--- src/rtl/ppu_arbiter.sv ---
// Two-requester round-robin front end for a fixed-latency PPU, with in-order result routing by tag.
// Optional per-requester acceptance counters: define PPU_ARB_STATS_EN.
module ppu_arbiter #(
    parameter int WORD    = 32,
    parameter int OP_SIZE = 3,
    parameter int LATENCY = 4
) (
    input  logic               clk,
    input  logic               rst_n,
    input  logic               req0_valid,
    input  logic               req1_valid,
    output logic               req0_ready,
    output logic               req1_ready,
    input  logic [WORD-1:0]    req0_in1,
    input  logic [WORD-1:0]    req0_in2,
    input  logic [WORD-1:0]    req1_in1,
    input  logic [WORD-1:0]    req1_in2,
    input  logic [OP_SIZE-1:0] req0_op,
    input  logic [OP_SIZE-1:0] req1_op,
    output logic               res0_valid,
    output logic               res1_valid,
    output logic [WORD-1:0]    res0_data,
    output logic [WORD-1:0]    res1_data,
    output logic               ppu_valid_in,
    output logic [WORD-1:0]    ppu_in1,
    output logic [WORD-1:0]    ppu_in2,
    output logic [OP_SIZE-1:0] ppu_op,
    input  logic [WORD-1:0]    ppu_out,
    input  logic               ppu_valid_o,
`ifdef PPU_ARB_STATS_EN
    output logic [31:0]        cnt0,
    output logic [31:0]        cnt1,
`endif
    output logic               err
);

    logic               last_grant;
    logic               grant0, grant1, accept, sel;
    logic               issue_id;
    logic [LATENCY-1:0] tag_vld, tag_id;
    logic               head_vld, head_id;

    // last_grant==1 means requester 0 wins the next tie.
    always_comb begin
        grant0 = req0_valid & (~req1_valid | last_grant);
        grant1 = req1_valid & ~grant0;
    end

    // Ready is held low while reset is asserted, even though it is combinational.
    assign req0_ready = rst_n & grant0;
    assign req1_ready = rst_n & grant1;
    assign accept     = req0_ready | req1_ready;
    assign sel        = req1_ready;

    always_ff @(posedge clk or negedge rst_n) begin
        if (!rst_n) begin
            last_grant   <= 1'b1;
            ppu_valid_in <= 1'b0;
            ppu_in1      <= '0;
            ppu_in2      <= '0;
            ppu_op       <= '0;
            issue_id     <= 1'b0;
        end else begin
            ppu_valid_in <= accept;
            if (accept) begin
                last_grant <= sel;
                issue_id   <= sel;
                ppu_in1    <= sel ? req1_in1 : req0_in1;
                ppu_in2    <= sel ? req1_in2 : req0_in2;
                ppu_op     <= sel ? req1_op  : req0_op;
            end
        end
    end

    // Tags enter one cycle after issue, so the head lines up with ppu_valid_o.
    always_ff @(posedge clk or negedge rst_n) begin
        if (!rst_n) begin
            tag_vld <= '0;
            tag_id  <= '0;
        end else begin
            tag_vld[0] <= ppu_valid_in;
            tag_id[0]  <= issue_id;
            for (int i = 1; i < LATENCY; i++) begin
                tag_vld[i] <= tag_vld[i-1];
                tag_id[i]  <= tag_id[i-1];
            end
        end
    end

    assign head_vld = tag_vld[LATENCY-1];
    assign head_id  = tag_id[LATENCY-1];

    always_ff @(posedge clk or negedge rst_n) begin
        if (!rst_n) begin
            res0_valid <= 1'b0;
            res1_valid <= 1'b0;
            res0_data  <= '0;
            res1_data  <= '0;
            err        <= 1'b0;
        end else begin
            res0_valid <= ppu_valid_o & head_vld & ~head_id;
            res1_valid <= ppu_valid_o & head_vld &  head_id;
            if (ppu_valid_o && head_vld && !head_id) res0_data <= ppu_out;
            if (ppu_valid_o && head_vld &&  head_id) res1_data <= ppu_out;
            if (ppu_valid_o != head_vld) err <= 1'b1;
        end
    end

`ifdef PPU_ARB_STATS_EN
    always_ff @(posedge clk or negedge rst_n) begin
        if (!rst_n) begin
            cnt0 <= '0;
            cnt1 <= '0;
        end else begin
            if (req0_ready) cnt0 <= cnt0 + 32'd1;
            if (req1_ready) cnt1 <= cnt1 + 32'd1;
        end
    end
`endif

endmodule
--- config.mk ---
export PLATFORM = ihp-sg13g2
export DESIGN_NAME = ppu_arbiter
export DESIGN_NICKNAME = d
export VERILOG_FILES = /design/src/rtl/ppu_arbiter.sv
export SDC_FILE = /design/constraint.sdc
export NUM_CORES = 1
export LEC_CHECK = 0
export ABC_CLOCK_PERIOD_IN_PS = 2900
export BUFFER_PORTS_ARGS = -buffer_cell sg13g2_buf_4
export CORE_ASPECT_RATIO = 2
export CORE_UTILIZATION = 54
export CTS_CLUSTER_DIAMETER = 60
export DETAILED_ROUTE_END_ITERATION = 8
export PLACE_DENSITY = 0.88
export SETUP_SLACK_MARGIN = 0.2
export SYNTH_ARGS = -nofsm -noshare
export SYNTH_HDL_FRONTEND = slang
export SYNTH_SLANG_ARGS = --single-unit
--- constraint.sdc ---
create_clock -name clk -period 2.9 [get_ports clk]
set_clock_uncertainty 0.1 [all_clocks]
set_input_delay 0.145 -clock clk [delete_from_list [all_inputs] [get_ports clk]]
set_output_delay 0.145 -clock clk [all_outputs]
set_load 0.02 [all_outputs]
==> impl_results.md, run 1 <==
- Status: finished, violations left
- Violations in the final reports: max-fanout violations
- Max VDD drop: 3140 uV
- Area leader, netlist: dfrbpq_1
- Die Area: 0.0361 mm2
- Most used DFF post-synth: dfrbpq_1
- Core area: 0.0229 mm2
- Vias in the first global route: 8672
- Post-synthesis cell type count: 20
- RSZ-0062 raised after global routing: false
- Wirelength per Cell: 42.9 um
- Worst Hold End: ppu_in1[25]
- Synth Cell Area: 0.0127 mm2
- Critical path peak fanout: 8
- Worst setup margin: 670 ps
- Post-Route Setup TNS: 0 ps
- PortBufs: 307
- Overflow left after global routing: 0
- CP arrival: 2370 ps
- Total track usage: 19.6%
- Crit end category: flip-flop
- Root buf cell: buf_8
- CTS HTree Levels: 5
- CTS resizes: 0
- Dpl ws: 1260 ps
- Cell mode on critical path: buf_1
- Final core occ: 94.8%
- DRC viols: 0
- Final period utilization: 76.9%
- TritonRoute pass-1 iters: 5
- #FFs+latches synth: 145
- Iter 0 DRT Violations: 1403
- Well Taps: 0
- Syn_nets: 811
- TritonCTS clock tree: built
- Site Rows: 56
- Worst reg2reg endpoint: ppu_in1[27]
- Metal4 routed WL: 6.64 mm
- Mapped Cells: 640
- Routed wl Metal3: 22.3 mm
- Sequential area share after synthesis: 56.0%
- Vias per inst: 7.31
- Layout cell share with drive strength beyond 1: 29.3%
- Max-fanout violation count: 1
- Reg2Reg Depth: 8
- Worst-path clk slew: 30 ps
- Detailed placement HPWL: 30.4 mm
- Clock sinks: 145
- Initial Util: 55.5%
- R2r startpoint: last_grant
- Gpl congestion: 0.650
- CP startpoint: last_grant
- Startpoint Class: flip-flop
- DRT antenna net count: 0
- Die Wd: 143 um
- Min cycle time layout: 2230 ps
- Fmax: 0.448 GHz
- CP cell instances: nand2b_1 -> buf_1 -> buf_1 -> buf_1 -> buf_1 -> a221oi_1 -> a221oi_1 -> dlygate4sd3_1
- Area delta synth->final: 71.0%
- Clock Latency Late Sink: 370 ps
- Pwr Density: 350 mW/mm2
- R2R setup slack: 670 ps
- Total Wirelength: 52.9 mm
- Num ports: 308
- Synthesis Warnings: 1
- CP required: 3040 ps
- Worst slew pin tran: 463 ps
- Final-report hold violation count: 0
- Diodes inserted: 0
- Via count: 8994
- Metal2 Wirelength: 23.8 mm
- Cts bufs inserted: 49
- Slew Limit Headroom: 81.5%
- Initial antenna violation count: 0
- Hold Crit Class: input port to flip-flop
- Crit path kind: flip-flop to flip-flop
- Worst Hold Launch: req0_in1[25]
- NumNets Final: 1389
- Lkg Pwr: 388 nW
- Largest net degree at the start of global routing: 17
- Max-cap violation count: 0
- Hold depth: 4
- Die Ht: 252 um
- Max Root-Sink Buffers: 3
- Avg Cell Area, Syn: 19.8 um2
- Global-route wire length before repair: 75.5 mm
- Crit-path slowest cell: dlygate4sd3_1
- Largest cells by area after synthesis: dfrbpq_1, a221oi_1, mux2_1
- Final setup fails: 0
- Pins Over Slew Limit: 0
- Yosys top cell area share: 56.0%
- Max incr delay on CP: 460 ps
timing repair:
item | 4_1_cts | 5_1_grt
setup buffers | 0 | 0
hold buffers | 168 | 0
hold endpoints to repair | 133 | 0
power breakdown:
group | internal [mW] | switching (mW)
logic | 0.922 | 0.794
registers | 3.18 | 0.215
clock network | 1.65 | 0.829
total | 5.76 | 1.84
sequential cells by signal, summed over array words and instances, names as in the netlist, 3 cells and up:
signal and cells:
ppu_in1 32, ppu_in2 32, ppu_op 3, res0_data 32, res1_data 32, tag_id 4, tag_vld 4
critical path: cells and delay by family, from the launching register on:
kind / cells / cell delay (ps)
AOI/OAI and AO/OA: 2 / 300
DFF: 1 / 220
buffers and inverters: 5 / 1290
and+or+nand+nor: 1 / 190
cell usage after synthesis (all sizes together) (2+ instances only):
cell type	n
inv	72
nand2b	69
nor2	2
and2	2
nor3	67
a21o	2
mux2	64
a221oi	134
dfrbpq	145
nand2	2
buf	76
o21ai	2
cells by family after synthesis:
family / Yosys count / share of synthesized area, %
buffers and inverters: 148 / 8.77
flip-flops: 145 / 56.0
AND/OR/NAND/NOR: 144 / 10.3
AO/OA/AOI/OAI: 139 / 15.8
multiplexers: 64 / 9.16
metal layers:
metal | GRT usage, % | up-vias | share of wire, %
Metal5 | 0 | - | 0.12
Metal4 | 4.21 | 26 | 13
Metal3 | 27.6 | 895 | 42
Metal2 | 49.1 | 4414 | 45
Metal1 | - | 3659 | -
cells in the final DEF (no fill, tap or decap), drive strengths merged:
cell,n
a21o,2
a21oi,1
a221oi,134
and2,2
buf,484
dfrbpq,145
dlygate4sd3,168
inv,87
mux2,64
nand2,2
nand2b,69
nand3,1
nor2,2
nor3,67
o21ai,2
or2,1
layout make-up:
| cell class | count | area [um2] |
|---|---|---|
| clock inverters | 15 | 81.6 |
| fillers | 341 | 1180 |
| flip-flops and latches | 145 | 7100 |
| repair buffers | 603 | 8140 |
| clock buffers | 49 | 1500 |
| multi-input cells | 347 | 4460 |
| inverters | 72 | 396 |
worst max-delay path by stage:
| stage | depth (start not counted) | endpoint |
|---|---|---|
| after detailed placement | 7 | ppu_in1[30] |
| after CTS | 8 | ppu_in1[30] |
| after floorplan | 8 | ppu_in1[13] |
| after global routing | 8 | ppu_in1[27] |
| after global placement | 6 | res0_data[8] |
| final | 8 | ppu_in1[27] |
stage by stage:
stage,total power [mW],hold slack (ps),cells,instance area [um2]
CTS,7.37,2.80,1231,21700
floorplan,3.90,83.6,640,12700
global route,7.76,36.4,1231,21700
finish,7.60,51.7,1231,21700
global placement,4.68,86.6,999,17400
detailed placement,4.73,87.6,999,17400
No activity file was read; power rests on OpenSTA's default activity.
==> run 2: changes to the inputs <==
--- a/config.mk
+++ b/config.mk
@@ -5,13 +5,13 @@
 export SDC_FILE = /design/constraint.sdc
 export NUM_CORES = 1
 export LEC_CHECK = 0
-export ABC_CLOCK_PERIOD_IN_PS = 2900
+export ABC_CLOCK_PERIOD_IN_PS = 2100
 export BUFFER_PORTS_ARGS = -buffer_cell sg13g2_buf_4
 export CORE_ASPECT_RATIO = 2
-export CORE_UTILIZATION = 54
+export CORE_UTILIZATION = 50
 export CTS_CLUSTER_DIAMETER = 60
 export DETAILED_ROUTE_END_ITERATION = 8
-export PLACE_DENSITY = 0.88
+export PLACE_DENSITY = 0.82
 export SETUP_SLACK_MARGIN = 0.2
 export SYNTH_ARGS = -nofsm -noshare
 export SYNTH_HDL_FRONTEND = slang
==> constraint.sdc (replaced) <==
create_clock -name clk -period 2.1 [get_ports clk]
set_clock_uncertainty 0.1 [all_clocks]
set_input_delay 0.105 -clock clk [delete_from_list [all_inputs] [get_ports clk]]
set_output_delay 0.105 -clock clk [all_outputs]
set_load 0.02 [all_outputs]
==> run 2 against run 1 <==
Against the previous run: the run still ends with max-fanout violations unresolved; register-to-register slack lost 420 ps; wire length shrank 10%; hold slack worse by 22 ps; final cell count is 0.57% higher; clock power grew 35%; total power grew 36%; setup slack got worse by 420 ps; global-route usage decreased by 3.1 points; critical path type unchanged; largest power group unchanged.
==> impl_results.md, run 2 (synthesized netlist as in run 1, its figures left out) <==
- Status: finished, violations left
- Violations in the final reports: max-fanout violations
- Cts bufs inserted: 49 (unchanged)
- Layout cell share with drive strength beyond 1: 29.9% (+0.56 points)
- Most frequent cells in the layout: buf_4, dlygate4sd3_1, dfrbpq_1
- Buf/Inv on CP: 4 (-1)
- Cell mode on critical path: buf_1
- Core area: 0.0250 mm2 (+9.6%)
- Register Area: 0.00710 mm2 (unchanged)
- Clock sinks: 145 (unchanged)
- Die Area: 0.0384 mm2 (+6.4%)
- Dpl ws: 610 ps (-648 ps)
- Root buf cell: buf_8
- TritonRoute pass-1 iters: 5 (unchanged)
- Max VDD drop: 7610 uV (+140%)
- Fmax: 0.540 GHz (+20%)
- CTS HTree Levels: 5 (unchanged)
- Wirelength per Cell: 38.2 um (-11%)
- Pins Over Slew Limit: 0 (unchanged)
- Final setup fails: 0 (unchanged)
- Vias per inst: 6.73 (-7.8%)
- NumNets Final: 1396 (+0.50%)
- Lkg Pwr: 502 nW (+29%)
- DRC viols: 0 (unchanged)
- Largest net degree at the start of global routing: 17 (unchanged)
- Final period utilization: 88.2% (+11 points)
- Worst slew pin tran: 545 ps (+82.0 ps)
- Site Rows: 59 (+5.4%)
- # placed instances: 1003 (+0.40%)
- Global-route wire length before repair: 69.4 mm (-8.2%)
- Max incr delay on CP: 440 ps (-20 ps)
- Final-report hold violation count: 0 (unchanged)
- Overall power: 10.3 mW (+36%)
- Worst-path clk slew: 30 ps (about the same)
- PortBufs: 307 (unchanged)
- Hold Crit Class: input port to async pin
- Min cycle time layout: 1850 ps (-377 ps)
- Final non-filler cell total: 1238 (+0.57%)
- Overflow left after global routing: 0 (unchanged)
- Num ports: 308 (unchanged)
- Via count: 8336 (-7.3%)
- DRT antenna net count: 0 (unchanged)
- Startpoint Class: flip-flop
- R2r startpoint: last_grant
- Iter 0 DRT Violations: 848 (-40%)
- Reg2Reg Depth: 7 (-1)
- Critical path peak fanout: 8 (unchanged)
- Gpl congestion: 0.610 (-6.1%)
- RSZ-0062 raised after global routing: true
- Diodes inserted: 0 (unchanged)
- Die Wd: 148 um (+3.0%)
- Detailed placement HPWL: 29.3 mm (-3.5%)
- Area delta synth->final: 71.6%
- Most common cell after layout, fill and taps aside: buf_4
- Max Root-Sink Buffers: 3 (unchanged)
- Slew Limit Headroom: 78.3% (-3.3 points)
- Crit path kind: flip-flop to flip-flop
- Initial Util: 50.6% (-4.8 points)
- Total Wirelength: 47.3 mm (-10%)
- TritonCTS clock tree: built
- CP required: 2250 ps (-790 ps)
- Well Taps: 0 (unchanged)
- Cell family with most CP delay: buffers and inverters
- Area after DPL: 0.0174 mm2 (+0.21%)
- R2R setup slack: 250 ps (-420 ps)
- Fin area: 0.0218 mm2 (+0.33%)
- CP cell instances: nand2b_2 -> and2_1 -> buf_1 -> buf_2 -> buf_1 -> a221oi_1 -> dlygate4sd3_1
- Vias in the first global route: 8160 (-5.9%)
- Crit-path slowest cell: dlygate4sd3_1
- Die Ht: 260 um (+3.4%)
- Multi-input logic area: 0.00447 mm2 (+0.12%)
- Crit end category: flip-flop
- Clock Latency Late Sink: 360 ps (about the same)
- Max-fanout violation count: 1 (unchanged)
- Fillers: 602 (+77%)
- CP arrival: 2000 ps (-370 ps)
- Worst reg2reg endpoint: ppu_in2[17]
- Worst setup margin: 247 ps (-423 ps)
- Post-Route Setup TNS: 0 ps (unchanged)
- Total track usage: 16.5% (-3.1 points)
- Initial antenna violation count: 0 (unchanged)
- Max-cap violation count: 0 (unchanged)
- Pwr Density: 475 mW/mm2 (+36%)
## run 2: layout make-up
class,count,area share (%)
Multi-Input combinational cell,347,20.5
Inverter,72,1.82
Clock inverter,15,0.375
Clock buffer,49,6.91
Sequential cell,145,32.7
Timing Repair Buffer,610,37.7
## run 2: how the worst max path moves through the flow
stage / start / to / slack [ps] / cells after the start
after floorplan: last_grant / ppu_in1[13] / 1100 / 7
after global placement: rst_n / ppu_in2[23] / 670 / 8
after detailed placement: rst_n / ppu_in2[17] / 610 / 8
after global routing: last_grant / ppu_in2[17] / 180 / 7
after CTS: last_grant / ppu_in2[16] / 310 / 7
final: last_grant / ppu_in2[17] / 250 / 7
## run 2: layer usage
layer | routed length, um | global-route usage (%) | up-vias
Metal1 | - | - | 3686
Metal2 | 22600 | 42.5 | 4042
Metal3 | 20400 | 23.8 | 604
Metal4 | 4250 | 1.81 | 4
Metal5 | 9 | 0 | -
## run 2: report_power, final
| group | internal, mW | switching (mW) |
|---|---|---|
| sequential | 4.40 | 0.270 |
| combinational | 1.28 | 1.05 |
| clock | 2.28 | 1.07 |
| total | 7.96 | 2.39 |
## run 2: per-stage QoR
step	util (%)	hold slack, ps
floorplan	-	83.6
global route	86.8	27.5
global placement	69.4	84.6
CTS	86.7	12.8
detailed placement	69.4	86.0
finish	86.8	30.1
## run 2: worst register-to-register path, stage delays in order (launching register included)
cell,delay [ps]
dfrbpq_1,210
nand2b_2,200
and2_1,140
buf_1,130
buf_2,150
buf_1,160
a221oi_1,210
dlygate4sd3_1,440
## run 2: what timing repair did
action                                  in CTS  in global routing
gates resized for setup                      0                  5
hold endpoints to repair                   133                  0
endpoints found under the setup margin       0                 23
hold buffers                               168                  0
setup buffers                                0                  3
